`src/rtl/nexys4_disp_pkg.sv`:
```
// Shared constants for the Nexys4 seven-segment display path.
// Glyph codes above 0x0F select non-hex symbols; all segment/anode values are active-low.
package nexys4_disp_pkg;

    localparam int NUM_DIGITS = 8;

    typedef logic [4:0] glyph_code_t;

    localparam glyph_code_t GLYPH_BLANK = 5'h10;
    localparam glyph_code_t GLYPH_MINUS = 5'h11;
    localparam glyph_code_t GLYPH_UNDER = 5'h12;
    localparam glyph_code_t GLYPH_DEG   = 5'h13;

    localparam logic [6:0] SEG_OFF = 7'h7F;
    localparam logic [7:0] AN_OFF  = 8'hFF;

endpackage

```
`src/rtl/seg_glyph_decode.sv`:
```
// Combinational 5-bit glyph code to active-low segment pattern, ordered {g,f,e,d,c,b,a}.
// Codes 0x00-0x0F are hex digits (lowercase b and d); unassigned codes are blank.
module seg_glyph_decode
    import nexys4_disp_pkg::*;
(
    input  logic [4:0] code,
    output logic [6:0] seg
);

    always_comb begin
        seg = SEG_OFF;
        case (code)
            5'h00:       seg = 7'h40;
            5'h01:       seg = 7'h79;
            5'h02:       seg = 7'h24;
            5'h03:       seg = 7'h30;
            5'h04:       seg = 7'h19;
            5'h05:       seg = 7'h12;
            5'h06:       seg = 7'h02;
            5'h07:       seg = 7'h78;
            5'h08:       seg = 7'h00;
            5'h09:       seg = 7'h10;
            5'h0A:       seg = 7'h08;
            5'h0B:       seg = 7'h03;
            5'h0C:       seg = 7'h46;
            5'h0D:       seg = 7'h21;
            5'h0E:       seg = 7'h06;
            5'h0F:       seg = 7'h0E;
            GLYPH_MINUS: seg = 7'h3F;
            GLYPH_UNDER: seg = 7'h77;
            GLYPH_DEG:   seg = 7'h1C;
            default:     seg = SEG_OFF;
        endcase
    end

endmodule

```
`src/rtl/sevenseg_scan.sv`:
```
// Eight-digit time-multiplexed seven-segment driver with once-per-frame shadow capture
// of the digit/dp registers and a one-cycle frame_tick after each frame wrap.
module sevenseg_scan
    import nexys4_disp_pkg::*;
#(
    parameter int SCAN_DIV     = 100000,
    parameter int BLANK_CYCLES = 1000
) (
    input  logic       sysclk,
    input  logic       sysreset,
    input  logic [7:0] dig0,
    input  logic [7:0] dig1,
    input  logic [7:0] dig2,
    input  logic [7:0] dig3,
    input  logic [7:0] dig4,
    input  logic [7:0] dig5,
    input  logic [7:0] dig6,
    input  logic [7:0] dig7,
    input  logic [7:0] dp_lo,
    input  logic [7:0] dp_hi,
    output logic [7:0] an,
    output logic [6:0] seg,
    output logic       dp,
    output logic       frame_tick
);

    localparam int                CNT_W     = $clog2(SCAN_DIV);
    localparam logic [CNT_W-1:0]  CNT_LAST  = CNT_W'(SCAN_DIV - 1);
    localparam logic [CNT_W:0]    BLANK_END = (CNT_W + 1)'(BLANK_CYCLES);

    logic [CNT_W-1:0]  cnt_reg, cnt_next;
    logic [2:0]        idx_reg, idx_next;
    glyph_code_t       shadow_dig_reg [NUM_DIGITS];
    logic [7:0]        shadow_dp_reg;
    logic [7:0]        an_reg;
    logic [6:0]        seg_reg;
    logic              dp_reg;
    logic              tick_reg;

    glyph_code_t       dig_in [NUM_DIGITS];
    logic [7:0]        dp_in;
    logic              last_slot;
    logic              wrap;
    logic              blanking;
    logic [6:0]        sel_seg;
    logic              unused_hi_bits;

    assign dig_in[0] = dig0[4:0];
    assign dig_in[1] = dig1[4:0];
    assign dig_in[2] = dig2[4:0];
    assign dig_in[3] = dig3[4:0];
    assign dig_in[4] = dig4[4:0];
    assign dig_in[5] = dig5[4:0];
    assign dig_in[6] = dig6[4:0];
    assign dig_in[7] = dig7[4:0];
    assign dp_in     = {dp_hi[3:0], dp_lo[3:0]};

    assign unused_hi_bits = ^{dig0[7:5], dig1[7:5], dig2[7:5], dig3[7:5],
                              dig4[7:5], dig5[7:5], dig6[7:5], dig7[7:5],
                              dp_lo[7:4], dp_hi[7:4]};

    always_comb begin
        last_slot = (cnt_reg == CNT_LAST);
        wrap      = last_slot && (idx_reg == 3'd7);
        cnt_next  = last_slot ? '0 : cnt_reg + 1'b1;
        idx_next  = last_slot ? idx_reg + 3'd1 : idx_reg;
        blanking  = ({1'b0, cnt_reg} < BLANK_END);
    end

    always_ff @(posedge sysclk or negedge sysreset) begin
        if (!sysreset) begin
            cnt_reg <= '0;
            idx_reg <= '0;
        end else begin
            cnt_reg <= cnt_next;
            idx_reg <= idx_next;
        end
    end

    // Shadow copy changes only at the frame wrap so firmware updates never tear mid-frame.
    always_ff @(posedge sysclk or negedge sysreset) begin
        if (!sysreset) begin
            for (int i = 0; i < NUM_DIGITS; i++) begin
                shadow_dig_reg[i] <= GLYPH_BLANK;
            end
            shadow_dp_reg <= '0;
        end else if (wrap) begin
            for (int i = 0; i < NUM_DIGITS; i++) begin
                shadow_dig_reg[i] <= dig_in[i];
            end
            shadow_dp_reg <= dp_in;
        end
    end

    seg_glyph_decode u_glyph (
        .code (shadow_dig_reg[idx_reg]),
        .seg  (sel_seg)
    );

    always_ff @(posedge sysclk or negedge sysreset) begin
        if (!sysreset) begin
            an_reg   <= AN_OFF;
            seg_reg  <= SEG_OFF;
            dp_reg   <= 1'b1;
            tick_reg <= 1'b0;
        end else begin
            an_reg   <= blanking ? AN_OFF  : ~(8'd1 << idx_reg);
            seg_reg  <= blanking ? SEG_OFF : sel_seg;
            dp_reg   <= blanking ? 1'b1    : ~shadow_dp_reg[idx_reg];
            tick_reg <= wrap;
        end
    end

    assign an         = an_reg;
    assign seg        = seg_reg;
    assign dp         = dp_reg;
    assign frame_tick = tick_reg;

endmodule
```
`config.mk`:
```
export PLATFORM = asap7
export DESIGN_NAME = sevenseg_scan
export DESIGN_NICKNAME = d
export VERILOG_FILES = /design/src/rtl/nexys4_disp_pkg.sv /design/src/rtl/seg_glyph_decode.sv /design/src/rtl/sevenseg_scan.sv
export SDC_FILE = /design/constraint.sdc
export NUM_CORES = 1
export LEC_CHECK = 0
export BUFFER_PORTS_ARGS = -buffer_cell BUFx2_ASAP7_75t_R
export CORE_AREA = 1 1 13.7 13.9
export CORNER = BC
export CTS_BUF_LIST = BUFx16f_ASAP7_75t_R
export DETAILED_ROUTE_END_ITERATION = 6
export DIE_AREA = 0 0 14.7 14.9
export GPL_ROUTABILITY_DRIVEN = 1
export GPL_TIMING_DRIVEN = 1
export SKIP_LAST_GASP = 1
export SLEW_MARGIN = 20
export SYNTH_ARGS = -nofsm -noshare
export SYNTH_HDL_FRONTEND = slang
export SYNTH_SLANG_ARGS = --single-unit
```
`constraint.sdc`:
```
# times in ps, capacitances in fF
create_clock -name sysclk -period 260 [get_ports sysclk]
set_input_delay 52 -clock sysclk [delete_from_list [all_inputs] [get_ports sysclk]]
set_output_delay 52 -clock sysclk [all_outputs]
set_load 2 [all_outputs]
```
`asap7_excerpts/config.mk`:
```
# Some lines of asap7/config.mk
# A value set with ?= is a default, which the design's own settings replace.
export DONT_USE_CELLS          = *x1p*_ASAP7* *xp*_ASAP7*
export DONT_USE_CELLS          += SDF* ICG*
export MIN_ROUTING_LAYER       ?= M2
export MIN_CLK_ROUTING_LAYER   ?= M4
export MAX_ROUTING_LAYER       ?= M7
```
`asap7_excerpts/tech.lef`:
```
# Some lines of asap7/lef/asap7_tech_1x_201209.lef
LAYER M2
  TYPE ROUTING ;
  DIRECTION HORIZONTAL ;
  WIDTH 0.018 ;
  PITCH 0.045 0.036 ;
END M2
LAYER M3
  TYPE ROUTING ;
  DIRECTION VERTICAL ;
  PITCH 0.036 ;
  WIDTH 0.018 ;
END M3
LAYER M4
  TYPE ROUTING ;
  DIRECTION HORIZONTAL ;
  PITCH 0.048 ;
  WIDTH 0.024 ;
END M4
LAYER M5
  TYPE ROUTING ;
  DIRECTION VERTICAL ;
  PITCH 0.048 ;
  WIDTH 0.024 ;
END M5
LAYER M6
  TYPE ROUTING ;
  DIRECTION HORIZONTAL ;
  PITCH 0.064 ;
  WIDTH 0.032 ;
END M6
LAYER M7
  TYPE ROUTING ;
  DIRECTION VERTICAL ;
  PITCH 0.064 ;
  WIDTH 0.032 ;
  TYPE ROUTING ;
  DIRECTION VERTICAL ;
END M7
# Some lines of asap7/lef/asap7sc7p5t_28_R_1x_220121a.lef
SITE asap7sc7p5t
  CLASS CORE ;
  SIZE 0.054 BY 0.270 ;
END asap7sc7p5t
```
`asap7_excerpts/setRC.tcl`:
```
# Some lines of asap7/setRC.tcl
# Resistance in kohm and capacitance in fF, per um of wire. Final timing uses extracted values instead.
set_layer_rc -layer M2 -resistance 4.62311E-02 -capacitance 1.84542E-01
set_layer_rc -layer M3 -resistance 3.63251E-02 -capacitance 1.53955E-01
set_layer_rc -layer M4 -resistance 2.03083E-02 -capacitance 1.89434E-01
set_layer_rc -layer M5 -resistance 1.93005E-02 -capacitance 1.71593E-01
set_layer_rc -layer M6 -resistance 1.18619E-02 -capacitance 1.76146E-01
set_layer_rc -layer M7 -resistance 1.25311E-02 -capacitance 1.47030E-01
set_wire_rc -signal -resistance 3.23151E-02 -capacitance 1.73323E-01
set_wire_rc -clock -resistance 5.13971E-02 -capacitance 1.44549E-01
```
`asap7_excerpts/cells.lib`:
```
/* Parts of the Liberty data used for synthesis and timing (excerpt, values as in the source). It
   holds, for a selection of cell families, the type with the most total area after synthesis (run
   1). It also covers part of the worst setup path after layout (run 1). Delay tables are given for
   some arcs of that path. Further tables are examples, with their first few index points only.
   Units and nominal conditions, the same in each file, are given once. Everything else is left out.
   */
/* asap7/lib/NLDM/asap7sc7p5t_INVBUF_RVT_FF_nldm_220122.lib.gz */
library (asap7sc7p5t_INVBUF_RVT_FF_nldm_211120) {
  delay_model : table_lookup;
  capacitive_load_unit (1,ff);
  leakage_power_unit : "1pW";
  time_unit : "1ps";
  voltage_unit : "1V";
  nom_temperature : 0;
  nom_voltage : 0.77;
  operating_conditions (PVT_0P77V_0C) {
    process : 1;
    temperature : 0;
    voltage : 0.77;
  }
  lu_table_template (delay_template_7x7_x1) {
    variable_1 : input_net_transition;
    variable_2 : total_output_net_capacitance;
  }
  cell (BUFx6f_ASAP7_75t_R) {
    area : 0.1458;
    pin (Y) {
      direction : output;
      function : "A";
      timing () {
        related_pin : "A";
        timing_sense : positive_unate;
        timing_type : combinational;
        cell_fall (delay_template_7x7_x1) {
          index_1 ("5, 10, 20, 40, 80, 160, 320");
          index_2 ("2.88, 5.76, 11.52, 23.04, 46.08, 92.16, 184.32");
          values ( \
            "11.6621, 13.293, 16.0337, 20.8956, 30.1405, 48.369, 84.7359", \
            "13.3651, 14.9841, 17.745, 22.5971, 31.841, 50.0699, 86.4332", \
            "16.4406, 18.0847, 20.795, 25.6444, 34.9128, 53.1437, 89.5148", \
            "20.8547, 22.59, 25.426, 30.38, 39.6808, 57.9089, 94.2168", \
            "27.0463, 28.9333, 31.9833, 37.1106, 46.4456, 64.7215, 101.006", \
            "35.7222, 37.8226, 41.1084, 46.4533, 55.8543, 74.0139, 110.301", \
            "48.2373, 50.5824, 54.2681, 60.1279, 69.7688, 87.9994, 124.265" \
          );
        }
      }
    }
    pin (A) {
      direction : input;
      capacitance : 1.33316;
    }
  }
  cell (INVx2_ASAP7_75t_R) {
    area : 0.05832;
    pin (Y) {
      direction : output;
      function : "!A";
      timing () {
        related_pin : "A";
        timing_sense : negative_unate;
        timing_type : combinational;
        cell_rise (delay_template_7x7_x1) {
          index_1 ("5, 10, 20, 40, 80, 160, 320");
          index_2 ("1.44, 2.88, 5.76, 11.52, 23.04, 46.08, 92.16");
          values ( \
            "4.89116, 6.83512, 10.7036, 18.2808, 33.4802, 63.7118, 124.294", \
            "6.27745, 8.52927, 12.3304, 19.9639, 35.1223, 65.3697, 125.889", \
            "8.25895, 11.2629, 15.8389, 23.4689, 38.5453, 68.7406, 129.233", \
            "10.978, 14.9511, 21.1601, 30.3434, 45.7047, 75.9444, 136.188", \
            "14.7425, 20.1642, 28.4331, 40.8575, 59.4439, 89.9515, 150.031", \
            "20.3441, 27.3995, 38.5863, 55.3843, 80.322, 117.479, 178.268", \
            "28.7247, 38.2065, 52.6754, 75.2637, 109.333, 159.068, 234.122" \
          );
        }
      }
    }
    pin (A) {
      direction : input;
      capacitance : 1.32045;
    }
  }
}
/* asap7/lib/NLDM/asap7sc7p5t_OA_RVT_FF_nldm_211120.lib.gz */
library (asap7sc7p5t_OA_RVT_FF_nldm_211120) {
  cell (OA21x2_ASAP7_75t_R) {
    area : 0.10206;
    leakage_power () {
      value : 118.393;
    }
    pin (Y) {
      direction : output;
      function : "(A1 * B) + (A2 * B)";
    }
    pin (A1) {
      direction : input;
      capacitance : 0.618357;
    }
    pin (A2) {
      direction : input;
      capacitance : 0.64849;
    }
    pin (B) {
      direction : input;
      capacitance : 0.636321;
    }
  }
}
/* asap7/lib/NLDM/asap7sc7p5t_SIMPLE_RVT_FF_nldm_211120.lib.gz */
library (asap7sc7p5t_SIMPLE_RVT_FF_nldm_250407) {
  lu_table_template (delay_template_7x7) {
    variable_1 : input_net_transition;
    variable_2 : total_output_net_capacitance;
  }
  cell (NAND2x1_ASAP7_75t_R) {
    area : 0.08748;
    cell_leakage_power : 73.0228;
    leakage_power () {
      value : 73.0228;
    }
    pin (Y) {
      direction : output;
      function : "(!A) + (!B)";
    }
    pin (A) {
      direction : input;
      capacitance : 1.07898;
    }
    pin (B) {
      direction : input;
      capacitance : 1.08055;
    }
  }
  cell (OR4x1_ASAP7_75t_R) {
    area : 0.10206;
    pin (Y) {
      direction : output;
      function : "(A) + (B) + (C) + (D)";
      timing () {
        related_pin : "A";
        timing_sense : positive_unate;
        timing_type : combinational;
        cell_fall (delay_template_7x7) {
          index_1 ("5, 10, 20, 40, 80, 160, 320");
          index_2 ("0.72, 1.44, 2.88, 5.76, 11.52, 23.04, 46.08");
          values ( \
            "21.6998, 24.5747, 29.284, 37.2037, 51.3206, 78.2612, 131.569", \
            "22.7491, 25.6279, 30.3266, 38.2458, 52.3677, 79.3021, 132.608", \
            "25.4538, 28.3186, 33.0125, 40.9382, 55.0602, 81.9959, 135.314", \
            "30.3312, 33.297, 38.0753, 46.0905, 60.2347, 87.1943, 140.498", \
            "37.6556, 40.5978, 45.3613, 53.4889, 67.9403, 95.1434, 148.431", \
            "48.9856, 52.0806, 56.9736, 65.1252, 79.5009, 106.748, 160.398", \
            "67.2928, 70.6477, 75.931, 84.2752, 98.6505, 125.812, 179.486" \
          );
        }
      }
    }
    pin (A) {
      direction : input;
      capacitance : 0.65693;
    }
    pin (B) {
      direction : input;
      capacitance : 0.613645;
    }
    pin (C) {
      direction : input;
      capacitance : 0.612334;
    }
    pin (D) {
      direction : input;
      capacitance : 0.630443;
    }
  }
}
/* asap7/lib/NLDM/asap7sc7p5t_SEQ_RVT_FF_nldm_220123.lib */
library (asap7sc7p5t_SEQ_RVT_FF_nldm_220123) {
  power_lut_template (passive_power_template_7x1) {
    variable_1 : input_transition_time;
  }
  cell (DFFASRHQNx1_ASAP7_75t_R) {
    area : 0.37908;
    leakage_power () {
      value : 190.671;
    }
    pin (QN) {
      direction : output;
      function : "IQN";
    }
    pin (CLK) {
      direction : input;
      capacitance : 0.503152;
      internal_power () {
        when : "(!D * !RESETN * !SETN * !QN)";
        rise_power (passive_power_template_7x1) {
          index_1 ("5, 10, 20");
          values ( \
            "0.3345, 0.32966, 0.324972" \
          );
        }
      }
    }
    pin (D) {
      direction : input;
      capacitance : 0.623429;
    }
    pin (RESETN) {
      direction : input;
      capacitance : 0.802909;
    }
    pin (SETN) {
      direction : input;
      capacitance : 1.16446;
    }
    ff (IQN,IQNN) {
      clear : "!SETN";
      clocked_on : "CLK";
      next_state : "!D";
      preset : "!RESETN";
    }
  }
}
```
Word level (Yosys, flattened, before mapping)
Memories as Yosys holds them, arrays and structs flattened.
Index checks and enable logic that the tools add are counted.
W data, S select, Z words.
{ "word_totals": {"mem_count": 1, "wordCells": 37, "inputBits": 82, "out_inout_bits": 17, "ramBits": 0, "regBits": 85, "mem_bits_ro": 224, "latch_bits": 0} }
{ "mem_list": {"columns": ["name", "depth", "word_bits", "read_ports", "rd_ports_with_merged_regs", "write_ports", "line_no", "text"], "rows": [
  ["(no name shown)", 32, 7, 1, 0, 0, "seg_glyph_decode.sv:12", "case (code)"]
]} }
{ "op_classes": {"order_cmp": 3, "shift": 1, "multipliers": 0, "div": 0, "addsub": 2, "eq_ne": 2, "n_mux": 9, "bitwise": 3, "reduce_logical": 1} }
{ "ops": {"columns": ["operator", "count"], "rows": [
  ["$add A17 B1 Y17 const B", 1],
  ["$eq A17 B17 Y1 const B", 1],
  ["$lt A17 B10 Y1 const B", 1],
  ["$mux W17", 1],
  ["$bmux W5 S3", 1],
  ["$mux W5", 2],
  ["$mux W8", 1],
  ["$not A8 Y8", 1],
  ["$shl A1 B3 Y8 const A", 1],
  ["$mux W7", 1],
  ["$ge A4 B4 Y1 const B", 1],
  ["$lt A3 B4 Y1 const B", 1],
  ["$not A3 Y4", 1],
  ["$add A3 B1 Y3 const B", 1],
  ["$bmux W1 S3", 1],
  ["$eq A3 B3 Y1 const B", 1],
  ["$mux W1", 2],
  ["$logic_and A1 B1 Y1", 1],
  ["$not A1 Y1", 1]
]} }

Logic depth before layout (Yosys ltp)
Gate-level depths: netlist (run 1).
An unclocked memory read counts as a cell.
{ "logic_depth": {"word_depth": 6, "ltp_mapped": 10, "ltp_nobuf": 7} }

By module
Synthesis (run 1) repeated with hierarchy kept, for this count alone.
{ "hier_totals": {"hier_cells": 458, "area_unflattened_um2": 66.077} }
{ "by_module_without_submodules": {"columns": ["mod", "instances", "area_each_um2", "cells_each", "seq_area_each_um2"], "rows": [
  ["sevenseg_scan", 1, 61.542, 411, 32.222],
  ["seg_glyph_decode", 1, 4.534, 47, 0.000]
]} }

Least setup slack after synthesis (run 1)
OpenSTA, ideal clock, no wires.
{ "synth_path": {"path_type": "register to register", "start": "register cnt_reg[0]", "end": "register shadow_dig_reg[20] (netlist bit)", "stages_incl_launch_ff": 11, "n_path_buf": 3, "setup_time_ps": 14.6, "required_ps": 245.4, "arrival_ps": 257.3, "path_slack_ps": -11.9, "synth_period_minus_slack_ps": 271.9, "path_cell_list": "DFFASRHQNx1 OR3x1 OR2x2 OR2x6 OR4x1 BUFx3 OR4x1 BUFx3 BUFx6f NAND2x1 OA21x2"} }
{ "synth_between": {"elab_chain_len": 2} }
{ "synth_rtl": {"columns": ["item", "line_no", "text"], "rows": [
  ["start, declared", "sevenseg_scan.sv:31", "logic [CNT_W-1:0] cnt_reg, cnt_next;"],
  ["start signal, assigned", "sevenseg_scan.sv:75", "cnt_reg <= cnt_next;"],
  ["$eq A17 B17 Y1", "sevenseg_scan.sv:63", "last_slot = (cnt_reg == CNT_LAST);"],
  ["$logic_and A1 B1 Y1", "sevenseg_scan.sv:64", "wrap = last_slot && (idx_reg == 3'd7);"],
  ["end signal, assigned by index", "sevenseg_scan.sv:89", "shadow_dig_reg[i] <= dig_in[i];"],
  ["end, declared", "sevenseg_scan.sv:33", "glyph_code_t shadow_dig_reg [NUM_DIGITS];"]
]} }
No other way between the ends.
A chain may end at the register's enable or synchronous reset.

Final worst setup path (run 1)
{ "layout_path": {"start": "register cnt_reg[1]", "end": "register shadow_dig_reg[19] (netlist bit)"} }
{ "layout_between": {"elab_chain_len": 2} }
{ "layout_rtl": {"columns": ["item", "line_no", "text"], "rows": [
  ["$eq A17 B17 Y1", "sevenseg_scan.sv:63", null],
  ["$logic_and A1 B1 Y1", "sevenseg_scan.sv:64", null],
  ["via wrap", "sevenseg_scan.sv:43", "logic wrap;"]
]} }
The timed path passes the listed nets, and every way through them passes these cells.

Use of the excerpt's cells after synthesis (run 1)
{ "synth_cells_by_type": {"columns": ["cell", "count", "area_um2"], "rows": [
  ["DFFASRHQNx1", 85, 32.222],
  ["NAND2x1", 58, 5.074],
  ["OA21x2", 45, 4.593],
  ["OR4x1", 13, 1.327],
  ["BUFx6f", 3, 0.437],
  ["INVx2", 1, 0.058],
  ["types not in the excerpt (26)", 211, 19.756],
  ["total", 416, 63.467]
]} }

Worst setup path after layout (run 1), arc by arc
Loads are pin plus wire capacitance. Wire resistance can move a delay away from a plain table lookup.
{ "layout_launch": {"path_type": "register to register", "launch_clock_arrival_ps": 36.7} }
{ "layout_path_arcs": {"columns": ["cell", "pins", "edges", "input_wire_delay_ps", "in_slew_ps", "load_fF", "arc_delay_ps"], "rows": [
  ["DFFASRHQNx1", "CLK to QN", "rise to fall", 0.0, 8.9, 1.53, 42.0],
  ["OR3x1", "B to Y", "fall to fall", 0.1, 19.6, 1.55, 25.2],
  ["OR2x2", "A to Y", "fall to fall", 0.2, 12.9, 3.09, 21.1],
  ["OR2x6", "B to Y", "fall to fall", 0.3, 12.7, 5.40, 21.6],
  ["OR4x1", "A to Y", "fall to fall", 1.1, 11.8, 1.84, 27.3],
  ["OR4x2", "A to Y", "fall to fall", 0.2, 16.1, 9.52, 43.4],
  ["BUFx6f", "A to Y", "fall to fall", 1.5, 36.5, 15.96, 25.0],
  ["INVx2", "A to Y", "fall to rise", 2.1, 20.8, 4.06, 13.2],
  ["AO21x1", "A2 to Y", "rise to rise", 0.2, 17.4, 0.88, 15.8]
]} }
{ "layout_capture": {"arrival_ps": 277.1, "required_ps": 282.6, "path_slack_ps": 5.5} }

==> run_results.csv, run 1 <==
group,metric,value,unit
outcome,status,"finished, final reports clean",
final_layout,fin_nets,659,
global_route,grt-ovfl-total,0,
sta,fmax,3929,MHz
route,drt_iter0_drc,136,
clocking,cts_resized,0,
synthesis,async_flop_share,1.000,
route,routedWlPerCell,1.743,um
sta,rsz0062_at_grt,"yes",
critical_path,path_cells,"OR3x1 > OR2x2 > OR2x6 > OR4x1 > OR4x2 > BUFx6f > INVx2 > AO21x1",
synthesis,synth_top_area_frac,0.5077,
flow_run,drv_cap,0,
route,m4_length,93,um
power_and_ir_drop,power,878.8,uW
sta,slew_violations,0,
final_layout,largest_register_ffs,40,
sta,setup_viol,0,
synthesis,synth-seq-area-share,0.5077,
critical_path,cp_top_family,"simple AND/OR/NAND/NOR gates",
clocking,path_clk_slew,9,ps
synthesis,yosysMostFrequentCell,"DFFASRHQNx1",
final_layout,diodes,0,
place,globalplace.congestion,0.5324,
critical_path,worst_ep_required_time,283,ps
route,wl_m3,579,um
power_and_ir_drop,cellPowerDensity,11150,nW/um^2
power_and_ir_drop,p_clk_frac,0.611,
power_and_ir_drop,intPower,642.6,uW
critical_path,path_class,"reg -> reg",
critical_path,crit_buf_inv,2,
die,die_y,14.90,um
sta,clock-skew-final,3.257,ps
die,design.core.area,160.4,um^2
synthesis,netlist_instances,416,
critical_path,r2r_slack,5,ps
final_layout,drive_above_1_share,0.3711,
critical_path,max_stage_delay,43,ps
die,fp.dieW,14.70,um
power_and_ir_drop,combPwrFrac,0.045,
place,dpl_worst_slack,2.908,ps
final_layout,seqCellArea,32.22,um^2
power_and_ir_drop,peakVddDrop,4.392,mV
synthesis,synthesis.area,63.47,um^2
global_route,grt_pass1_vias,4052,
synthesis,yosys_warnings,1,
clocking,clock_path_buffers,2,
synthesis,syn_avg_cell_area,0.1526,um^2
critical_path,cp_max_fo,17,
synthesis,synth_common_cells,"DFFASRHQNx1 (85), NAND2x1 (58), OA21x2 (45)",
sta,tightestPinTransition,80.36,ps
global_route,grt_max_degree,35,
sta,tns,0,ps
power_and_ir_drop,pwr-share-seq,0.344,
final_layout,area_delta_synth_final,24.19,%
clocking,clock_sinks,85,
clocking,insertion_delay,38,ps
route,ant_nets,0,
power_and_ir_drop,swShare,0.2688,
route,via_per_inst,6.266,
die,rows,47,
synthesis,ys_ff_latch,85,
place,numPortBuffers,66,
die,ios,99,
power_and_ir_drop,p_leak,0.04478,uW
route,vias,4236,
sta,timing.final.ws_setup,5.469,ps
sta,period_share,0.9790,
clocking,cts_root_buf,"BUFx16f",
synthesis,synthDistinctLibCells,32,
route,totalWireLength,1178,um
synthesis,yosys.area.top_type,"DFFASRHQNx1",
sta,timing.slew.headroom,0.7489,
critical_path,crit_slowest_cell,"OR4x2",
place,dp_hpwl,874.9,um
sta,hold_viol_final,0,
global_route,grt_pass1_wl,1961,um
route,drcViolationCount,0,
critical_path,arrival,277,ps
critical_path,start_kind,"flip-flop",
clocking,cts_tree,"built",
synthesis,synthTopCellsByArea,"DFFASRHQNx1 (51%), NAND2x1 (8.0%), OA21x2 (7.2%)",
die,initial_core_util,0.3958,
final_layout,multiInputGateArea,27.67,um^2
global_route,grt.total_usage,0.06969,
clocking,htree_num_levels,3,
critical_path,end_kind,"flip-flop",
clocking,holdBufCountCts,0,
synthesis,synth-main-ff-cell,"DFFASRHQNx1",
route,dr.pass1.iters,3,
power_and_ir_drop,power.switching,236.2,uW
die,dieArea,219.0,um^2
worst_hold_path,hold_class,"in -> async",
sta,holdWs,20.51,ps
sta,min_period,254.5,ps
route,m2Wirelength,458,um
clocking,cts_buffers,9,
clocking,post-cts-setup-buffers,0,
final_layout,nFillCells,855,
==> per-layer routing <==
layer  up-vias  track usage  share of wire
M7           -            0              0
M6           0            0              0
M5           0      0.02846          0.040
M4          46      0.02407          0.079
M3         201       0.1317           0.49
M2        2344       0.1595           0.39
M1        1645            -              -
==> final timing paths <==
kind,start,to,cells after the start
worst max-delay path,cnt_reg[1],shadow_dig_reg[19],8
worst min-delay path,sysreset,seg[3],1
worst max register to register,cnt_reg[1],shadow_dig_reg[19],8
worst min register to register,cnt_reg[0],cnt_reg[0],1
max in group asynchronous,sysreset,shadow_dig_reg[14],2
min in group sysclk,dp_hi[2],shadow_dp_reg[6],2
==> layout make-up <==
type                    instances  area share
flip-flops and latches         85      0.4088
multi-input cells             272      0.3511
repair buffers                 89     0.09545
tie cells                      85     0.04717
clock buffers                   9     0.03663
well taps                      94     0.03478
inverters                      35     0.01961
clock inverters                 7    0.006474
==> power by group through the flow <==
| stage | clock network [uW] | registers [uW] | logic [uW] |
|---|---|---|---|
| 2_1_floorplan | 0 | 308 | 10.3 |
| 3_3_place_gp | 0 | 308 | 39.7 |
| 3_5_place_dp | 0 | 308 | 39.7 |
| 4_1_cts | 545 | 302 | 39.7 |
| 5_1_grt | 560 | 302 | 42.9 |
| 6_report | 537 | 302 | 39.8 |
==> cells in the final DEF, fill, tap and decap left out, types with 8 or more instances in the layout <==
| cell | n |
|---|---|
| BUFx2 | 66 |
| BUFx3 | 13 |
| OA21x2 | 45 |
| AND4x1 | 8 |
| BUFx16f | 9 |
| BUFx6f | 9 |
| DFFASRHQNx1 | 85 |
| NAND2x1 | 58 |
| OR3x1 | 16 |
| OA211x2 | 12 |
| AO21x1 | 26 |
| INVx1 | 35 |
| OR4x1 | 12 |
| AND2x2 | 31 |
| TIEHIx1 | 85 |
==> per-stage QoR <==
step	instance area, um^2	instances	utilization
after floorplan	67.55	500	-
after global placement	75.25	660	0.4693
after detailed placement	75.25	660	0.4693
after CTS	78.64	676	0.4905
after global routing	78.82	676	0.4915
final	78.82	676	0.4915
==> cell families (layout without fill, tap and decap cells) <==
logic type	after synthesis	in the layout	synth area share
xor+xnor	13	13	0.03285
simple gates	151	151	0.2166
compound gates	108	108	0.1863
other cells	1	85	0.0006892
flops	85	85	0.5077
buf+inv	58	140	0.05582
(Power assumes the default switching activity.)
==> run 2: changes to the inputs <==
--- a/config.mk
+++ b/config.mk
@@ -5,12 +5,13 @@
 export SDC_FILE = /design/constraint.sdc
 export NUM_CORES = 1
 export LEC_CHECK = 0
+export ABC_AREA = 1
 export BUFFER_PORTS_ARGS = -buffer_cell BUFx2_ASAP7_75t_R
-export CORE_AREA = 1 1 13.7 13.9
+export CORE_AREA = 1 1 14.9 15.1
 export CORNER = BC
 export CTS_BUF_LIST = BUFx16f_ASAP7_75t_R
 export DETAILED_ROUTE_END_ITERATION = 6
-export DIE_AREA = 0 0 14.7 14.9
+export DIE_AREA = 0 0 15.9 16.1
 export GPL_ROUTABILITY_DRIVEN = 1
 export GPL_TIMING_DRIVEN = 1
 export SKIP_LAST_GASP = 1
==> constraint.sdc (replaced) <==
# times in ps, capacitances in fF
create_clock -name sysclk -period 260 [get_ports sysclk]
set_input_delay 52 -clock sysclk [delete_from_list [all_inputs] [get_ports sysclk]]
set_output_delay 52 -clock sysclk [all_outputs]
set_load 10 [all_outputs]
==> run 2 against run 1 <==
Compared with the run above:
- count of clock-buffer cells in the layout is the same
- die area rose by 17%
- sequential power up 29%
- first-iteration DRC count is 5.9% higher
- worst hold slack better by 2.0 ps
- clock skew is 0.14 ps higher
- critical endpoint is now seg[1]
==> run_results.csv, run 2 <==
group,metric,value,unit
clocking,insertion_delay,39,ps
power_and_ir_drop,power,987.1,uW
final_layout,multiInputGateArea,33.93,um^2
clocking,clock_path_buffers,2,
die,die_y,16.10,um
sta,timing.slew.headroom,0.5573,
die,dieArea,256.0,um^2
die,ios,99,
final_layout,seqCellArea,32.22,um^2
route,drt_iter0_drc,144,
power_and_ir_drop,p_clk_frac,0.553,
final_layout,final_common_cell,"INVx1",
critical_path,arrival,265,ps
sta,setup_viol,0,
synthesis,syn_avg_cell_area,0.1337,um^2
sta,fmax,4126,MHz
clocking,clock_sinks,85,
global_route,grt_pass1_wl,2237,um
die,initial_core_util,0.3962,
power_and_ir_drop,pwr-share-seq,0.396,
critical_path,cp_max_fo,19,
sta,period_share,0.9322,
synthesis,synth-seq-area-share,0.4272,
sta,min_period,242.4,ps
worst_hold_path,hold_class,"in -> async",
clocking,path_clk_slew,10,ps
final_layout,final_cell_mix,"INVx1 (140), OAI21x1 (128), DFFASRHQNx1 (85), TIEHIx1 (85), BUFx2 (66)",
power_and_ir_drop,peakVddDrop,4.324,mV
synthesis,synthTopCellsByArea,"DFFASRHQNx1 (43%), OAI21x1 (20%), INVx1 (8.1%)",
die,rows,51,
die,design.core.area,190.4,um^2
critical_path,start_kind,"flip-flop",
power_and_ir_drop,combPwrFrac,0.051,
synthesis,synth_common_cells,"INVx1 (139), OAI21x1 (128), DFFASRHQNx1 (85)",
clocking,post-cts-setup-buffers,0,
clocking,holdBufCountCts,0,
place,numPortBuffers,66,
route,routedWlPerCell,1.637,um
final_layout,nFillCells,989,
synthesis,synthesis.area,75.42,um^2
power_and_ir_drop,p_leak,0.04936,uW
synthesis,ys_ff_latch,85,
global_route,grt-ovfl-total,0,
sta,tightestPinTransition,141.7,ps
synthesis,async_flop_share,1.000,
global_route,grt.total_usage,0.06753,
route,dr.pass1.iters,3,
power_and_ir_drop,swShare,0.2562,
route,m2Wirelength,518,um
final_layout,largest_register_ffs,40,
clocking,cts_tree,"built",
clocking,cts_buffers,9,
sta,holdWs,22.51,ps
critical_path,path_class,"reg -> reg",
outcome,status,"finished, final reports clean",
power_and_ir_drop,cellPowerDensity,11080,nW/um^2
critical_path,end_kind,"flip-flop",
global_route,grt_pass1_vias,4760,
sta,tns,0,ps
flow_run,drv_cap,0,
critical_path,worst_ep_required_time,282,ps
clocking,cts_root_buf,"BUFx16f",
synthesis,yosys_warnings,1,
final_layout,drive_above_1_share,0.1811,
place,globalplace.congestion,0.5294,
synthesis,synth-main-ff-cell,"DFFASRHQNx1",
synthesis,netlist_instances,564,
final_layout,area_delta_synth_final,18.09,%
clocking,htree_num_levels,3,
sta,hold_viol_final,0,
power_and_ir_drop,power.switching,252.9,uW
route,ant_nets,0,
synthesis,yosys.area.top_type,"DFFASRHQNx1",
die,fp.dieW,15.90,um
final_layout,diodes,0,
global_route,grt_max_degree,59,
clocking,cts_resized,0,
final_layout,fin_nets,795,
synthesis,synth_top_area_frac,0.4272,
synthesis,synthDistinctLibCells,31,
synthesis,yosysMostFrequentCell,"INVx1",
power_and_ir_drop,intPower,734.2,uW
sta,slew_violations,0,
sta,rsz0062_at_grt,"no",
route,wl_m3,671,um
route,totalWireLength,1342,um
route,m4_length,99,um
sta,clock-skew-final,3.402,ps
route,drcViolationCount,0,
route,via_per_inst,5.828,
route,vias,4779,
place,dp_hpwl,986.5,um
-- run 2: cell types whose count changed in the layout (fill, tap and decap cells not counted), sizes merged, moves of 6 or more --
cell and change:
OA21 -44, AND2 -26, XOR2 +6, OR4 -13, XNOR2 -7, OR3 -16
OA211 -12, BUF -12, NOR2 +59, AO21 -20, NAND2 -17, AOI21 +15
OAI21 +121, INV +109
-- run 2: cell families (layout without fill, tap and decap cells) --
family	Yosys count	after routing	share of synthesized area
and+or+nand+nor	133	133	0.1666
xor gates and xnor gates	12	12	0.02552
other	1	85	0.0005799
AOI/OAI and AO/OA	165	165	0.2559
buffers and inverters	168	238	0.1241
DFF	85	85	0.4272
-- run 2: path summary, 6_finish.rpt --
check	start	to	slack, ps	depth (start not counted)
max in group asynchronous	sysreset	shadow_dig_reg[24]	155	2
worst min-delay path	sysreset	shadow_dig_reg[22]	23	2
worst max register to register	idx_reg[0]	seg[1]	18	10
worst min register to register	cnt_reg[0]	cnt_reg[0]	36	0
min in group sysclk	dp_hi[3]	shadow_dp_reg[7]	24	3
worst max-delay path	idx_reg[0]	seg[1]	18	10
-- run 2: cell type report --
| cell class | instances | area share |
|---|---|---|
| clock buffers | 9 | 0.03241 |
| clock inverters | 7 | 0.008021 |
| inverters | 145 | 0.07366 |
| multi-input cells | 310 | 0.3809 |
| flip-flops and latches | 85 | 0.3618 |
| well taps | 102 | 0.03339 |
| tie cells | 85 | 0.04174 |
| repair buffers | 77 | 0.06810 |
-- run 2: metal layers --
layer	track usage	up-vias	part of all wire
M1	-	1943	-
M2	0.1517	2596	0.39
M3	0.1343	196	0.50
M4	0.02222	44	0.074
M5	0.02280	0	0.039
M6	0	0	0
M7	0	-	0
-- run 2: per-stage QoR --
step | cell area, um^2 | instances | utilization | worst slack [ps]
final | 89.07 | 820 | 0.4679 | 17.63
after global routing | 89.07 | 820 | 0.4679 | 7.343
after floorplan | 79.10 | 648 | - | 48.13
after detailed placement | 85.47 | 804 | 0.4490 | 21.04
after global placement | 85.47 | 804 | 0.4490 | 22.81
after CTS | 89.07 | 820 | 0.4679 | 18.20
-- run 2: power by group through the flow --
stage | Sequential (uW) | Clock (uW) | Combinational, uW
after global placement | 399 | 0 | 49.8
after detailed placement | 399 | 0 | 49.9
after CTS | 391 | 553 | 49.9
after global routing | 391 | 567 | 53.8
after floorplan | 399 | 0 | 19.6
final | 391 | 546 | 49.9
-- run 2: critical path, stage by stage, from the launching register on --
cell and delay, ps:
DFFASRHQNx1 45, BUFx6f 26, INVx8 17, NOR2x1 13, OAI21x1 11, AOI21x1 13, NOR2x2 23, INVx3 16
NAND2x1 20, OAI21x1 17, NAND2x1 13
==> run 3: changes to the inputs <==
--- a/config.mk
+++ b/config.mk
@@ -7,13 +7,14 @@
 export LEC_CHECK = 0
 export ABC_AREA = 1
 export BUFFER_PORTS_ARGS = -buffer_cell BUFx2_ASAP7_75t_R
-export CORE_AREA = 1 1 14.9 15.1
+export CORE_AREA = 1 1 13.4 13.6
 export CORNER = BC
 export CTS_BUF_LIST = BUFx16f_ASAP7_75t_R
 export DETAILED_ROUTE_END_ITERATION = 6
-export DIE_AREA = 0 0 15.9 16.1
+export DIE_AREA = 0 0 14.4 14.6
 export GPL_ROUTABILITY_DRIVEN = 1
 export GPL_TIMING_DRIVEN = 1
+export PLACE_DENSITY = 0.76
 export SKIP_LAST_GASP = 1
 export SLEW_MARGIN = 20
 export SYNTH_ARGS = -nofsm -noshare
==> run 3 against run 2 <==
Compared with the run above:
- non-clock buffer count grew 3
- global-route usage grew 1.2 points
- clock power grew 2%
- critical path type unchanged
- register-to-register slack gained 2 ps
- count of clock-buffer cells in the layout is the same
- largest power group unchanged
- clock skew grew 0.83 ps
==> run_results.csv, run 3 (synthesis gave the netlist of run 2 again) <==
group,metric,value,unit
outcome,status,"finished, final reports clean",
final_layout,fin_nets,798,
final_layout,final_cell_mix,"INVx1 (139), OAI21x1 (128), DFFASRHQNx1 (85), TIEHIx1 (85), BUFx2 (66)",
clocking,cts_buffers,9,
critical_path,arrival,262,ps
sta,tns,0,ps
die,initial_core_util,0.4911,
critical_path,cp.depth,10,
clocking,htree_num_levels,3,
die,rows,46,
worst_hold_path,hold_class,"in -> async",
final_layout,largest_register_ffs,40,
final_layout,drive_above_1_share,0.1859,
critical_path,worst_ep_required_time,282,ps
route,m2Wirelength,465,um
power_and_ir_drop,peakVddDrop,4.241,mV
clocking,cts_root_buf,"BUFx16f",
critical_path,cp_top_family,"buffers and inverters",
place,dp.cells,797,
final_layout,seqCellArea,32.22,um^2
critical_path,ff2ff_path_depth,10,
power_and_ir_drop,p_leak,0.04969,uW
critical_path,max_stage_delay,42,ps
place,dpl_cell_area,85.44,um^2
route,drt_iter0_drc,108,
clocking,cts_tree,"built",
clocking,holdBufCountCts,0,
global_route,grt_pass1_vias,4856,
global_route,grt_pass1_wl,2172,um
critical_path,end_kind,"flip-flop",
sta,clock-skew-final,4.232,ps
sta,setup_viol,0,
global_route,grt-ovfl-total,0,
clocking,post-cts-setup-buffers,0,
final_layout,multiInputGateArea,33.93,um^2
route,m4_length,100,um
route,via_per_inst,6.108,
place,dp_hpwl,975.7,um
clocking,clock_sinks,85,
clocking,clock_path_buffers,2,
die,ios,99,
clocking,cts_resized,0,
final_layout,nFillCells,809,
flow_run,drv_cap,0,
final_layout,area_delta_synth_final,18.17,%
die,design.core.area,153.6,um^2
sta,min_period,240.0,ps
route,wl_m3,665,um
sta,hold_viol_final,0,
sta,slew_violations,0,
die,die_y,14.60,um
final_layout,layout.cells.non_filler,813,
global_route,grt_max_degree,49,
critical_path,path_cells,"BUFx3 > INVx8 > NOR2x1 > OAI21x1 > AOI21x1 > NOR2x2 > INVx3 > NAND2x1 > AO21x1 > NAND3x1",
route,top_layer,"M5",
critical_path,crit_slowest_cell,"DFFASRHQNx1",
sta,timing.final.ws_setup,19.97,ps
sta,timing.slew.headroom,0.6758,
place,globalplace.congestion,0.5217,
route,drcViolationCount,0,
critical_path,start_kind,"flip-flop",
power_and_ir_drop,power,1000,uW
sta,tightestPinTransition,103.7,ps
sta,fmax,4166,MHz
final_layout,final_cell_area,89.13,um^2
place,numPortBuffers,66,
place,dpl_worst_slack,22.73,ps
clocking,path_clk_slew,9,ps
die,dieArea,210.2,um^2
route,totalWireLength,1288,um
route,dr.pass1.iters,4,
die,fp.dieW,14.40,um
route,ant_nets,0,
critical_path,cp_max_fo,17,
clocking,insertion_delay,39,ps
sta,period_share,0.9232,
global_route,grt.total_usage,0.07993,
sta,rsz0062_at_grt,"no",
critical_path,crit_buf_inv,3,
power_and_ir_drop,cellPowerDensity,11220,nW/um^2
final_layout,final_common_cell,"INVx1",
route,routedWlPerCell,1.584,um
route,vias,4966,
final_layout,diodes,0,
critical_path,path_class,"reg -> reg",
-- run 3: changes by cell type in the layout (fill, tap and decap cells not counted), sizes merged --
cell	previous run	this run
BUF	86	89
-- run 3: routing by layer --
layer  vias to the layer above  track usage
M1                        1949            -
M2                        2752       0.1698
M3                         215       0.1642
M4                          50      0.02468
M5                           0      0.03202
M6                           0            0
M7                           -            0
-- run 3: worst paths after layout --
check | start | end | slack (ps)
worst min-delay path | sysreset | shadow_dig_reg[22] | 19
worst min register to register | cnt_reg[0] | cnt_reg[0] | 37
min in group sysclk | dig0[3] | shadow_dig_reg[38] | 24
max in group asynchronous | sysreset | cnt_reg[10] | 152
worst max register to register | idx_reg[0] | seg[2] | 20
worst max-delay path | idx_reg[0] | seg[2] | 20
-- run 3: power breakdown --
group	internal, uW	total [uW]	switching [uW]
registers	391	391	0
logic	16.7	50.7	34.0
clock network	330	559	229
-- run 3: worst reg2reg max path: stages, from the launching register on --
cell,delay [ps]
DFFASRHQNx1,42
BUFx3,29
INVx8,22
NOR2x1,17
OAI21x1,9
AOI21x1,15
NOR2x2,24
INVx3,21
NAND2x1,16
AO21x1,21
NAND3x1,9
-- run 3: stage by stage --
step                utilization  hold slack [ps]
finish                   0.5803            19.30
global route             0.5803            18.20
CTS                      0.5803            17.67
detailed placement       0.5563            37.78
global placement         0.5563            36.55
floorplan                     -            26.21
-- run 3: area by class of cell --
type | instances | share of cell area
Sequential cell | 85 | 0.3615
Multi-Input combinational cell | 310 | 0.3807
Inverter | 145 | 0.07361
Clock buffer | 9 | 0.03239
Tap cell | 92 | 0.03010
Timing Repair Buffer | 80 | 0.07100
Clock inverter | 7 | 0.008997
Tie cell | 85 | 0.04171
